### src/rtl/decode_sequencer.sv
// rtl/decode_sequencer.sv - Thumb halfword decode sequencer with one-entry issue buffer
//
// Purpose: accepts 16-bit Thumb halfwords from the fetch queue, addresses the
// microcode ROM, and registers the ROM word into a one-entry issue buffer.
// The BL prefix (11110) / suffix (11111) pair is fused into one micro-op; a
// prefix followed by anything else issues an illegal NOOP.
//
// Ports:
//   clk_i, reset_i          clock, asynchronous active-high reset
//   flush_i                 squash issue buffer and any held prefix
//   fetch_v_i/_instr_i/_pc_i, fetch_ready_o   fetch handshake
//   rom_addr_o, rom_data_i  combinational microcode ROM lookup
//   issue_v_o/_ucode_o/_instr_o/_pc_o/_illegal_o, issue_ready_i   issue handshake
//
// Optional: define DECODE_PERF_EN to add perf_issued_o, perf_stall_o and
// perf_illegal_o event counters (not cleared by flush_i).
module decode_sequencer #(
    parameter int UCODE_WIDTH_P = 32,
    parameter int INPUT_WIDTH_P = 10,
    parameter int PC_WIDTH_P    = 16
) (
    input  logic                     clk_i,
    input  logic                     reset_i,
    input  logic                     flush_i,
    input  logic                     fetch_v_i,
    input  logic [15:0]              fetch_instr_i,
    input  logic [PC_WIDTH_P-1:0]    fetch_pc_i,
    output logic                     fetch_ready_o,
    output logic [INPUT_WIDTH_P-1:0] rom_addr_o,
    input  logic [UCODE_WIDTH_P-1:0] rom_data_i,
    output logic                     issue_v_o,
    output logic [UCODE_WIDTH_P-1:0] issue_ucode_o,
    output logic [31:0]              issue_instr_o,
    output logic [PC_WIDTH_P-1:0]    issue_pc_o,
    output logic                     issue_illegal_o,
    input  logic                     issue_ready_i
`ifdef DECODE_PERF_EN
    ,
    output logic [31:0]              perf_issued_o,
    output logic [31:0]              perf_stall_o,
    output logic [15:0]              perf_illegal_o
`endif
);

    typedef enum logic {
        IDLE   = 1'b0,
        PREFIX = 1'b1
    } state_t;

    state_t state, state_n;

    logic [15:0]              pfx_instr;
    logic [PC_WIDTH_P-1:0]    pfx_pc;

    logic                     space;
    logic                     accept;
    logic                     is_prefix;
    logic                     is_suffix;

    logic                     load;
    logic                     pfx_capture;
    logic [UCODE_WIDTH_P-1:0] load_ucode;
    logic [31:0]              load_instr;
    logic [PC_WIDTH_P-1:0]    load_pc;
    logic                     load_illegal;

    // The buffer has room when empty or when its current entry leaves this cycle.
    assign space         = !issue_v_o | issue_ready_i;
    assign fetch_ready_o = space & !flush_i & !reset_i;
    assign accept        = fetch_v_i & fetch_ready_o;
    assign is_prefix     = (fetch_instr_i[15:11] == 5'b11110);
    assign is_suffix     = (fetch_instr_i[15:11] == 5'b11111);

    // While a prefix is held the ROM is addressed by the prefix, so the suffix
    // cycle picks up the BL micro-op rather than the suffix's own encoding.
    assign rom_addr_o = (state == PREFIX) ? pfx_instr[15:16-INPUT_WIDTH_P]
                                          : fetch_instr_i[15:16-INPUT_WIDTH_P];

    always_ff @(posedge clk_i or posedge reset_i) begin
        if (reset_i) begin
            state <= IDLE;
        end else begin
            state <= state_n;
        end
    end

    always_comb begin
        state_n      = state;
        load         = 1'b0;
        pfx_capture  = 1'b0;
        load_ucode   = rom_data_i;
        load_instr   = {16'h0000, fetch_instr_i};
        load_pc      = fetch_pc_i;
        load_illegal = 1'b0;
        if (flush_i) begin
            state_n = IDLE;
        end else if (accept) begin
            case (state)
                IDLE: begin
                    if (is_prefix) begin
                        pfx_capture = 1'b1;
                        state_n     = PREFIX;
                    end else begin
                        load = 1'b1;
                    end
                end
                PREFIX: begin
                    load       = 1'b1;
                    load_instr = {pfx_instr, fetch_instr_i};
                    load_pc    = pfx_pc;
                    state_n    = IDLE;
                    // Broken pair: the second halfword is consumed as part of
                    // the pair and issued as a NOOP flagged illegal.
                    if (!is_suffix) begin
                        load_ucode   = '0;
                        load_illegal = 1'b1;
                    end
                end
                default: state_n = IDLE;
            endcase
        end
    end

    always_ff @(posedge clk_i or posedge reset_i) begin
        if (reset_i) begin
            issue_v_o       <= 1'b0;
            issue_ucode_o   <= '0;
            issue_instr_o   <= '0;
            issue_pc_o      <= '0;
            issue_illegal_o <= 1'b0;
            pfx_instr       <= '0;
            pfx_pc          <= '0;
        end else if (flush_i) begin
            issue_v_o <= 1'b0;
            pfx_instr <= '0;
            pfx_pc    <= '0;
        end else begin
            if (load) begin
                issue_v_o       <= 1'b1;
                issue_ucode_o   <= load_ucode;
                issue_instr_o   <= load_instr;
                issue_pc_o      <= load_pc;
                issue_illegal_o <= load_illegal;
            end else if (issue_ready_i) begin
                issue_v_o <= 1'b0;
            end
            if (pfx_capture) begin
                pfx_instr <= fetch_instr_i;
                pfx_pc    <= fetch_pc_i;
            end
        end
    end

`ifdef DECODE_PERF_EN
    always_ff @(posedge clk_i or posedge reset_i) begin
        if (reset_i) begin
            perf_issued_o  <= '0;
            perf_stall_o   <= '0;
            perf_illegal_o <= '0;
        end else begin
            if (issue_v_o & issue_ready_i) begin
                perf_issued_o <= perf_issued_o + 32'd1;
                if (issue_illegal_o) begin
                    perf_illegal_o <= perf_illegal_o + 16'd1;
                end
            end
            if (issue_v_o & !issue_ready_i) begin
                perf_stall_o <= perf_stall_o + 32'd1;
            end
        end
    end
`endif

endmodule
### config.mk
export PLATFORM = ihp-sg13g2
export DESIGN_NAME = decode_sequencer
export DESIGN_NICKNAME = d
export VERILOG_FILES = /design/src/rtl/decode_sequencer.sv
export SDC_FILE = /design/constraint.sdc
export NUM_CORES = 1
export LEC_CHECK = 0
export BUFFER_PORTS_ARGS = -buffer_cell sg13g2_buf_1
export CAP_MARGIN = 20
export CORE_ASPECT_RATIO = 0.7
export CORE_MARGIN = 17
export CORE_UTILIZATION = 30
export CTS_BUF_LIST = sg13g2_buf_8
export CTS_CLUSTER_DIAMETER = 150
export DETAILED_ROUTE_END_ITERATION = 10
export PLACE_DENSITY = 0.49
export SYNTH_ARGS = -nofsm -noshare
export SYNTH_HDL_FRONTEND = slang
export SYNTH_SLANG_ARGS = --single-unit
### constraint.sdc
create_clock -name clk_i -period 3.05 [get_ports clk_i]
set_input_delay 0.305 -clock clk_i [delete_from_list [all_inputs] [get_ports clk_i]]
set_output_delay 0.305 -clock clk_i [all_outputs]
set_load 0.02 [all_outputs]
==> out/summary.md, run 1 <==
The most numerous cell type found on the critical path is sg13g2_buf_1. Setup violations remaining at the end of the flow were counted as 0. The post-synthesis instance area came out at 9558 um^2.

Row generation in the floorplan step produced 39 rows. The number of nets in the synthesized netlist is 448. The clock arrives with 0.003288 ns of skew. VDD sags by at most 0.002357 V. Counting instances in the post-synthesis netlist gives the leading cell types as 123 x sg13g2_mux2_1, 115 x sg13g2_dfrbpq_1, 45 x sg13g2_and2_1. The tools report the yosys synthesis warning count as 1. sg13g2_mux2_1 is the most common cell in the netlist. Dividing the synthesized area by the synthesized cell count gives 25.22 um^2. The share of synthesized area in the top cell type comes to 58.94%. By area the synthesized netlist is led by sg13g2_dfrbpq_1 59%, sg13g2_mux2_1 23%, sg13g2_buf_16 4.3%. The number of register bits inferred by synthesis works out to 115. For the sum of routed wire length over all layers, the log shows 19130 um. The initial utilization of the core area, before any placement, comes to 30.49%. The count of different cell masters after synthesis was 22. The area of the die came out at 45350 um^2. For the initial antenna violation count, the log shows 0. The logs give 0 for the overall overflow remaining after global route and 0 for the number of tap instances. Largest buffer count on any clock path: 3. The path class of the tightest hold or removal check is in -> reg. Switching share of power: 18.67%. STA classifies the critical path endpoint as a register.

Adding up every negative setup slack in the final design gives 0 ns. After synthesis, the largest family of logic cells by area is multiplexers. The number of port buffers works out to 161. After layout, the worst path uses 57.34% of the clock period. The share of the Yosys chip area taken by registers is 58.94%.

Of all nets on the critical path, the largest fanout is 8. Registers are responsible for 51.9% of the overall power. The number of hold violations in the final report was 0. The net switching power of the design was 0.0008332 W. In this run, the clock network consumes 38.7% of the power. The detail route stage leaves a number of antenna-violating nets equal to 0. The critical path's largest stage delay works out to 0.26 ns. The first TritonRoute pass finished after 4 iterations.

At the worst endpoint, the required time is 3.23 ns. Entering global routing, the biggest net connects 17 pins. The later-pin clock latency in the skew report is 0.30 ns. Detailed placement ended at an HPWL of 15000 um. After filler insertion, the fill cell instance count of the layout stands at 1965.

The tree is rooted in a sg13g2_buf_8. Post-CTS repair changed the size of 0 cells. Setup repair after global routing left no endpoint under its margin. The share of the synthesized netlist area taken by xor and xnor gates is 0%. In the final layout, the share of cells above drive strength 1 is 8.828%.

The number of clock sinks is 115, and the share of the core filled with cells in the final layout is 37.26%. In this run, the number of DRC markers left after iteration 0 of detailed routing was 120. The checks that failed: max-fanout violations. The congestion estimate from routability-driven global placement came to 0.5579. At the pin with the least slew margin, the transition time is 0.3334 ns. STA classifies the critical path startpoint as a register. The fmax is 0.5718 GHz. The number of antenna diodes in the final layout is 0.

Clock-pin slew was measured on the worst setup and hold paths at 0.02 ns. The die width was 247.3 um. The number of max-fanout violations in the final report came out at 1.

The logs give 5 for the maximum level of the CTS H-tree and 0 for the count of max-cap constraint violations. The largest delay contributor family on the critical path was buffers and inverters. In this run the static leakage power is 1300 nW. The die extent in y is 183.3 um, and the average wire length per cell after detail routing is 30.71 um. TritonCTS built the clock tree. Cell type contributing the most total cell area after synthesis: sg13g2_dfrbpq_1. The routed layout has 3467 vias. In the synthesized netlist the dominant register cell turns out to be sg13g2_dfrbpq_1.

In this run the power density over the cells is 382.1 nW/um^2. The internal power came out at 0.003629 W. The run finished, with violations left. The final number of max-transition violations came out at 0. The data arrival at the endpoint of the critical path was 1.92 ns. The headroom to the max-slew limit came out at 86.70%.

The critical path class is reg -> reg. After Yosys synthesis, and, or, nand and nor cells account for 8.656% of the synthesized area. The routed design could run at a clock period as short as 1.749 ns. The share of total power dissipated in combinational logic is 9.4%. The first global-routing pass estimated 29600 um of wire.

The synthesized netlist devotes 2.126% of its cell area to compound gates. The total area inside the core boundary comes to 31350 um^2. The tools report the post-layout net count as 681.

The signal on the critical path passes through nand2b_1 > or3_1 > and3_2 > buf_1 > buf_1 > buf_1 > mux2_1. The tools report the final routed DRC violation total as 0. The multiplexer fraction of the synthesized cell area was 23.35%; the ratio of routed vias to standard cells was 5.565. On the critical path, the stage with the largest delay is an instance of sg13g2_dfrbpq_1. The TritonCTS buffer count came out at 49. Hold repair after CTS inserted 0 buffers. Once the clock tree was built, the setup fixing pass inserted 0 buffers. In the synthesized netlist, the number of instances is 379. The count of buffering cells on the critical path with inverters included was 3; the total routing usage reported by global routing was 5.814%. The number of global-route vias before repair is 4025.

The synthesis-to-finish area growth works out to 22.21%. Number of primary I/O pins: 162.
==> logic make-up after synthesis <==
family,count (synthesis)
AOI/OAI and AO/OA,18
buffers and inverters,34
DFF,115
and+or+nand+nor,89
muxes,123
==> worst reg2reg max path, delay by kind of cell, from the launching register on <==
| family | cells | stage delay (ns) |
|---|---|---|
| buffers and inverters | 3 | 0.69 |
| DFF | 1 | 0.26 |
| muxes | 1 | 0.21 |
| and+or+nand+nor | 3 | 0.46 |
==> final timing paths <==
check / start / endpoint / slack (ns) / cells past startpoint
worst max-delay path: state / issue_ucode_o[6] / 1.30 / 7
worst min-delay path: fetch_pc_i[3] / pfx_pc[3] / 0.21 / 2
worst max register to register: state / issue_ucode_o[6] / 1.30 / 7
worst min register to register: pfx_instr[11] / pfx_instr[11] / 0.27 / 1
max in group asynchronous: reset_i / issue_ucode_o[23] / 1.79 / 6
min in group asynchronous: reset_i / issue_pc_o[4] / 0.39 / 2
==> sequential cells by signal, indices dropped and copies added (netlist names) <==
signal and cells:
pfx_pc 16, issue_illegal_o 1, issue_pc_o 16, issue_ucode_o 32
issue_instr_o 32, pfx_instr 16, issue_v_o 1, state 1
==> per-layer routing <==
layer	global-route usage [%]	routed length [um]	part of all wire, %	vias to the layer above
Metal1	-	-	-	1875
Metal3	10.08	9039	47	8
Metal5	0	0	0	-
Metal2	13.54	10050	53	1584
Metal4	0	47	0.25	0
==> cells in the final DEF (no fill, tap or decap), drive strengths merged <==
cell type    n
a21o        11
a21oi        1
and2        45
and3         3
buf        257
dfrbpq     115
inv         21
mux2       123
nand2        2
nand2b       1
nand3        3
nor2         3
nor2b       28
nor3         2
o21ai        6
or2          1
or3          1
==> power groups by stage <==
stage / registers (W) / clock network, W / logic (W)
floorplan: 0.00243 / 0 / 0.000176
global placement: 0.00233 / 0 / 0.000432
detailed placement: 0.00233 / 0 / 0.000432
CTS: 0.00232 / 0.00175 / 0.000433
global route: 0.00234 / 0.00184 / 0.000456
finish: 0.00232 / 0.00173 / 0.000420
==> cell type report <==
type                            instances  area [um^2]  area share, %
Clock inverter                         13        70.76         0.6058
Multi-Input combinational cell        230         3262          27.93
Clock buffer                           49         1156          9.894
Inverter                                8        43.55         0.3728
Timing Repair Buffer                  208         1515          12.97
Sequential cell                       115         5634          48.23
==> stage by stage <==
stage	cell area (um^2)	power [W]	hold WS, ns	cells	setup WS, ns
after floorplan	9558	0.002610	0.2577	379	0.5651
after global placement	10450	0.002764	0.2681	561	1.129
after detailed placement	10450	0.002766	0.2702	561	1.080
after CTS	11680	0.004509	0.1843	623	1.276
after global routing	11680	0.004634	0.1765	623	1.152
final	11680	0.004463	0.2110	623	1.301
Note: power is estimated with default switching activity, not from simulation.
==> run 2, diff against run 1 <==
--- a/config.mk
+++ b/config.mk
@@ -13,7 +13,7 @@
 export CTS_BUF_LIST = sg13g2_buf_8
 export CTS_CLUSTER_DIAMETER = 150
 export DETAILED_ROUTE_END_ITERATION = 10
-export PLACE_DENSITY = 0.49
+export PLACE_DENSITY = 0.51
 export SYNTH_ARGS = -nofsm -noshare
 export SYNTH_HDL_FRONTEND = slang
 export SYNTH_SLANG_ARGS = --single-unit
==> constraint.sdc (replaced) <==
create_clock -name clk_i -period 1.6 [get_ports clk_i]
set_input_delay 0.16 -clock clk_i [delete_from_list [all_inputs] [get_ports clk_i]]
set_output_delay 0.16 -clock clk_i [all_outputs]
set_load 0.02 [all_outputs]
==> run 2 against run 1 <==
  * The flow still finishes with violations (max-fanout violations)
  * Largest power group unchanged
  * Critical endpoint is now rom_addr_o[5]
  * Sequential share of layout area down 0.50 points
  * Sequential power up 91%
  * Highest routed layer unchanged
  * Worst setup slack worse by 1.1 ns
  * Cell count up 1.8%
  * Utilization up 0.39 points
  * Clock power up 90%
==> out/summary.md, run 2 (synthesis gave the netlist of run 1 again) <==
The tools report the buffer type at the clock tree root as sg13g2_buf_8. For the last weighted congestion value of the routability-driven placer, the log shows 0.5549. In the layout the commonest cells are 206 x sg13g2_buf_1, 123 x sg13g2_mux2_1, 115 x sg13g2_dfrbpq_1, 49 x sg13g2_buf_8, 45 x sg13g2_and2_1. In the final layout, the registers with the most flip-flops are issue_instr_o x32, issue_ucode_o x32. The die extent in y was 183.3 um; the overall overflow remaining after global route was 0. The detailed-router iteration count before antenna repair is 4. The routed design has 19590 um of wire. The tools report the post-layout net count as 692.

The critical path in this run is classified as reg -> out. The flow inserted 0 tap cells. The final reports fail on max-fanout violations. The number of global-route vias before repair was 4056; the later-pin clock latency in the skew report was 0.30 ns.

The core region is 31350 um^2. Once detailed placement completed, the half-perimeter wirelength came to 15440 um. Power spread over the standard cell area amounts to 721.3 nW/um^2. The total negative slack for setup checks was 0 ns.

In this run the tool buffered the top-level ports with 161 buffer cells. After the first detailed-routing iteration, the DRC count stood at 126. The number of hold violations in the final report is 0, and the total via count after detailed routing is 3520.

At the pin with the least slew margin, the transition time is 0.2356 ns. The data arrival at the endpoint of the critical path came out at 1.23 ns. The TritonCTS buffer count is 49, and the number of clock sinks is 115. For the number of filler instances in the final layout, the log shows 1964. For the count of max-cap constraint violations, the log shows 0. After detailed routing, the number of vias per cell comes to 5.552.

Setup slack closes at 0.2098 ns. The post-route minimum period is 1.390 ns. The run gives 5 as the maximum level of the CTS H-tree.

The tools report the number of antenna cells inserted as 0. TritonCTS built the clock tree. OpenSTA, run right after detailed placement, puts the worst setup slack at 0.1980 ns. Setup repair after global routing left no endpoint under its margin. For the first-pass GRT wire length, the log shows 29990 um. For this configuration, the core starts out at a cell density of 30.49%.

Critical path capture point type: a primary output. The count of cells in the finished layout, fillers not included, comes to 634. The final cycle utilization of the critical path was 86.89%; the logic gate share of total power was 9.5%. The final number of max-transition violations is 0. The flow ran to the end, but the final reports show violations. For this design the total switching power over the nets is 0.001589 W.

The detail route stage leaves a number of antenna-violating nets equal to 0. The largest voltage drop on the vdd net came out at 0.006452 V. Leaving out fill and tap cells, the most frequent cell in the layout is sg13g2_buf_1.

Headroom to the max-slew limit came out at 90.60%. Critical path startpoint category: a register. Clock-pin slew was measured on the worst setup and hold paths at 0.02 ns.

For this design the static power due to leakage is 1294 nW. At the worst endpoint, the required time is 1.44 ns. Internal power comes to 0.006923 W. In this run the deepest clock path goes through 3 buffers. The synthesis-to-finish area growth was 23.48%.

Number of max-fanout violations in the final report: 1. The number of primary I/O pins was 162; the slack of the worst reg-to-reg path was 0.29 ns. The floorplan step set the die width to 247.3 um. The final routed DRC violation total is 0, and the maximum number of pins on one net before global-route repair is 17. In this run, placement finished with an instance count of 572. Along the worst path, the maximum fanout reaches 8.

The final-report setup violation count is 0, and the clock network fraction of total power is 38.5%. The average wire length per cell after detail routing came out at 30.91 um. The initial antenna violation count was 0. The type of the tightest min-delay check was in -> reg. The die covers 45350 um^2. After floorplanning, the core was divided into 39 placement rows.

Of the cells placed in the final design, the portion with a size suffix greater than 1 is 10.41%. In this run switching power makes up 18.66% of total power. Global routing used 5.861% of the available tracks across all layers. The sequential share of power is 52.0%. Overall power consumption after layout is estimated at 0.008513 W. The tools report the maximum clock skew at final layout as 0.002535 ns. Static timing analysis puts the maximum clock frequency at 0.7193 GHz.
-- run 2: path summary, 6_finish.rpt --
kind	end	cells past startpoint	start
setup / recovery	rom_addr_o[5]	5	state
hold / removal	pfx_pc[4]	2	fetch_pc_i[4]
hold reg to reg	pfx_instr[11]	1	pfx_instr[11]
min in group asynchronous	issue_ucode_o[7]	2	reset_i
max in group asynchronous	issue_ucode_o[22]	4	reset_i
setup reg to reg	issue_instr_o[6]	6	state
-- run 2: worst max-delay path, cell delays in order, from the launching register on --
cell and delay, ns:
sg13g2_dfrbpq_1 0.22, sg13g2_buf_2 0.18, sg13g2_buf_2 0.19, sg13g2_and2_1 0.14, sg13g2_a21o_1 0.09, sg13g2_buf_1 0.12
-- run 2: metal layers --
metal,routed length (um),vias to the layer above,track usage [%]
Metal1,-,1891,-
Metal2,10630,1611,14.07
Metal3,8893,18,9.831
Metal4,75,0,0
Metal5,0,-,0
-- run 2: timing repair --
action / CTS / global route
setup buffers: 0 / 0
hold buffers: 0 / 0
setup endpoints to repair: 1 / 1
resized for setup: 1 / 1
-- run 2: area by class of cell --
class                           count  area, um^2  share of cell area, %
Sequential cell                   115        5634                  47.73
Clock inverter                     13       70.76                 0.5995
Multi-Input combinational cell    230        3262                  27.64
Inverter                            8       45.36                 0.3843
Clock buffer                       49        1156                  9.792
Timing Repair Buffer              219        1635                  13.85
-- run 2: per-stage QoR --
step / area, um^2 / util [%] / hold WS (ns)
2_1_floorplan: 9560 / - / 0.2577
3_3_place_gp: 10570 / 33.73 / 0.2712
3_5_place_dp: 10570 / 33.73 / 0.2742
4_1_cts: 11800 / 37.65 / 0.05321
5_1_grt: 11800 / 37.65 / 0.04187
6_report: 11800 / 37.65 / 0.07119
-- run 2: power by group through the flow --
stage	sequential (W)	combinational, W	clock [W]
2_1_floorplan	0.00463	0.000335	0
3_3_place_gp	0.00445	0.000824	0
3_5_place_dp	0.00446	0.000829	0
4_1_cts	0.00443	0.000831	0.00333
5_1_grt	0.00446	0.000873	0.00349
6_report	0.00442	0.000807	0.00328
==> run 3, diff against run 2 <==
--- a/config.mk
+++ b/config.mk
@@ -7,13 +7,14 @@
 export LEC_CHECK = 0
 export BUFFER_PORTS_ARGS = -buffer_cell sg13g2_buf_1
 export CAP_MARGIN = 20
-export CORE_ASPECT_RATIO = 0.7
+export CORE_ASPECT_RATIO = 1.1
 export CORE_MARGIN = 17
 export CORE_UTILIZATION = 30
 export CTS_BUF_LIST = sg13g2_buf_8
 export CTS_CLUSTER_DIAMETER = 150
 export DETAILED_ROUTE_END_ITERATION = 10
 export PLACE_DENSITY = 0.51
+export REMOVE_ABC_BUFFERS = 1
 export SYNTH_ARGS = -nofsm -noshare
 export SYNTH_HDL_FRONTEND = slang
 export SYNTH_SLANG_ARGS = --single-unit
==> run 3 against run 2 <==
  * The run still ends with max-fanout violations unresolved
  * Sequential share of layout area is 0.27 points lower
  * Combinational power increased by 0.6%
  * Register-to-register slack improved by 0.07 ns
  * Largest cell class unchanged
  * Largest power group unchanged
  * Highest routed layer unchanged
==> out/summary.md, run 3 (synthesis gave the netlist of run 1 again) <==
The flow ran to the end, but the final reports show violations. The final reports fail on max-fanout violations. Data arrival at the endpoint of the critical path: 1.15 ns. The buffer type at the clock tree root was sg13g2_buf_8. Once the floorplan was initialized, standard cells occupied 30.46% of the core. The first TritonRoute pass finished after 4 iterations. The tools report the number of primary I/O pins as 162. Post-CTS timing repair inserted 0 buffers for setup. Across the VDD grid, the largest voltage drop is 0.007014 V. Setup repair after global routing left no endpoint under its margin. The largest buffer count on any clock path was 3; the number of resized instances in the post-cts repair step was 0. The logs give 30360 um for the first-pass GRT wire length and 90.63% for the headroom to the max-slew limit. The maximum level of the CTS H-tree was 5; the final routed DRC violation total was 0. Global routing consumed, over all layers together, 6.042% of the routing resources.

In the layout the commonest cells are 204 x sg13g2_buf_1, 123 x sg13g2_mux2_1, 115 x sg13g2_dfrbpq_1, 51 x sg13g2_buf_8, 45 x sg13g2_and2_1. Global routing finished with a remaining overflow of 0. Summing over every cut layer, the via total after detailed routing is 3557. The last weighted congestion value of the routability-driven placer came out at 0.5346. Max-cap violations in this run came to 0.

In this run the tool buffered the top-level ports with 161 buffer cells. The number of hold violations in the final report was 0. Once detailed placement completed, the half-perimeter wirelength came to 15150 um.

STA classifies the critical path endpoint as a primary output. The number of placed instances with taps included was 576; the ratio of total power to cell area was 718.4 nW/um^2. In the final layout, the share of cells above drive strength 1 is 11.13%.

After clock tree synthesis, the clock-pin slew on the worst setup and hold paths is 0.02 ns. Measured on the finished design, the core utilization comes to 37.82%. Entering global routing, the biggest net connects 17 pins.

The synthesis-to-finish area growth came out at 24.18%. The later-pin clock latency in the skew report came out at 0.31 ns. The highest net fanout along the worst path was 7. Subtracting the final worst setup slack from the clock period gives 1.313 ns. The floorplan row count is 49.

Setup violations remaining at the end of the flow were counted as 0. The tools report the post-route antenna net violation count as 0. In the final timing run, aggregate negative setup slack is 0 ns.

After floorplanning, the core was sized to cover 31380 um^2. The die is 204.2 um wide. For the final number of max-transition violations, the log shows 0.

For the number of antenna cells inserted, the log shows 0. The finished layout holds 638 standard cells, fillers aside. The tools report the minimum hold slack as 0.05925 ns. STA classifies the critical path startpoint as a register.

The largest registers in the layout are issue_instr_o x32, issue_ucode_o x32. For this design the static power due to leakage is 1292 nW. The initial DRC count came out at 119.

The library cell used most frequently in the layout, excluding fill and tap cells, is sg13g2_buf_1. For the post-layout net count, the log shows 696. The number of clock buffers added by TritonCTS is 49.

On the final layout, the worst clock skew is 0.01254 ns. Data on the critical path is required at its endpoint by 1.44 ns. At the pin with the least slew margin, the transition time is 0.2348 ns. The tools report the number of tap instances as 0. Smallest setup slack after layout: 0.2873 ns. The die covers 45170 um^2.

The ratio of routed vias to standard cells was 5.575. The min-delay analysis places its worst path in the category in -> reg. Buffers inserted to repair hold after CTS numbered 0.

Static timing analysis puts the maximum clock frequency at 0.7618 GHz. The sum of routed wire length over all layers came out at 19540 um. Prior to clock tree synthesis, the placed netlist has a worst setup slack of 0.05615 ns.

In this run the vertical extent of the chip is 221.2 um. For the number of clock sinks, the log shows 115. Dividing the detail-routed wire length by the instance count gives 30.63 um. TritonCTS built the clock tree. The initial antenna violation count came out at 0. After layout, the worst path uses 82.04% of the clock period. The run gives 4303 as the number of global-route vias before repair. The setup path with the least slack is of type reg -> out. For the number of max-fanout violations in the final report, the log shows 1.
## run 3: layer usage
layer   routed length [um]  part of all wire, %  track usage [%]  vias up
Metal1                   -                    -                -     1899
Metal4                   7                0.036                0        0
Metal3                9416                   48            10.48        4
Metal5                   0                    0                0        -
Metal2               10110                   52            14.07     1654
## run 3: per-stage QoR
stage / instance area [um^2] / total power, W
after floorplan: 8940 / 0.004935
after global placement: 10640 / 0.005268
after detailed placement: 10640 / 0.005280
after CTS: 11870 / 0.008614
after global routing: 11870 / 0.008840
final: 11870 / 0.008527
## run 3: critical path, stage by stage, from the launching register on
cell and delay [ns]:
sg13g2_dfrbpq_1 0.22, sg13g2_inv_1 0.15, sg13g2_buf_2 0.15, sg13g2_nor2_1 0.12, sg13g2_a21o_1 0.10, sg13g2_buf_1 0.12
## run 3: final cells by class
type,instances,area [um^2]
clock inverter,13,70.76
multi-input combinational,230,3262
timing repair buffer,223,1704
inverter,8,43.55
fill,1984,19510
sequential,115,5634
clock buffer,49,1156
## run 3: report_power, final
group          internal [W]  switching (W)  total [W]
logic              0.000360       0.000452   0.000812
clock network       0.00226        0.00104    0.00330
registers           0.00431       0.000107    0.00442
## run 3: path summary, 6_finish.rpt
path,to,cells past startpoint,slack (ns),startpoint
worst max-delay path,rom_addr_o[7],5,0.29,state
worst min-delay path,pfx_pc[9],2,0.06,fetch_pc_i[9]
worst max register to register,issue_ucode_o[21],6,0.36,state
worst min register to register,pfx_instr[11],1,0.27,pfx_instr[11]
max in group asynchronous,issue_instr_o[14],4,0.84,reset_i
min in group asynchronous,pfx_pc[9],3,0.41,reset_i
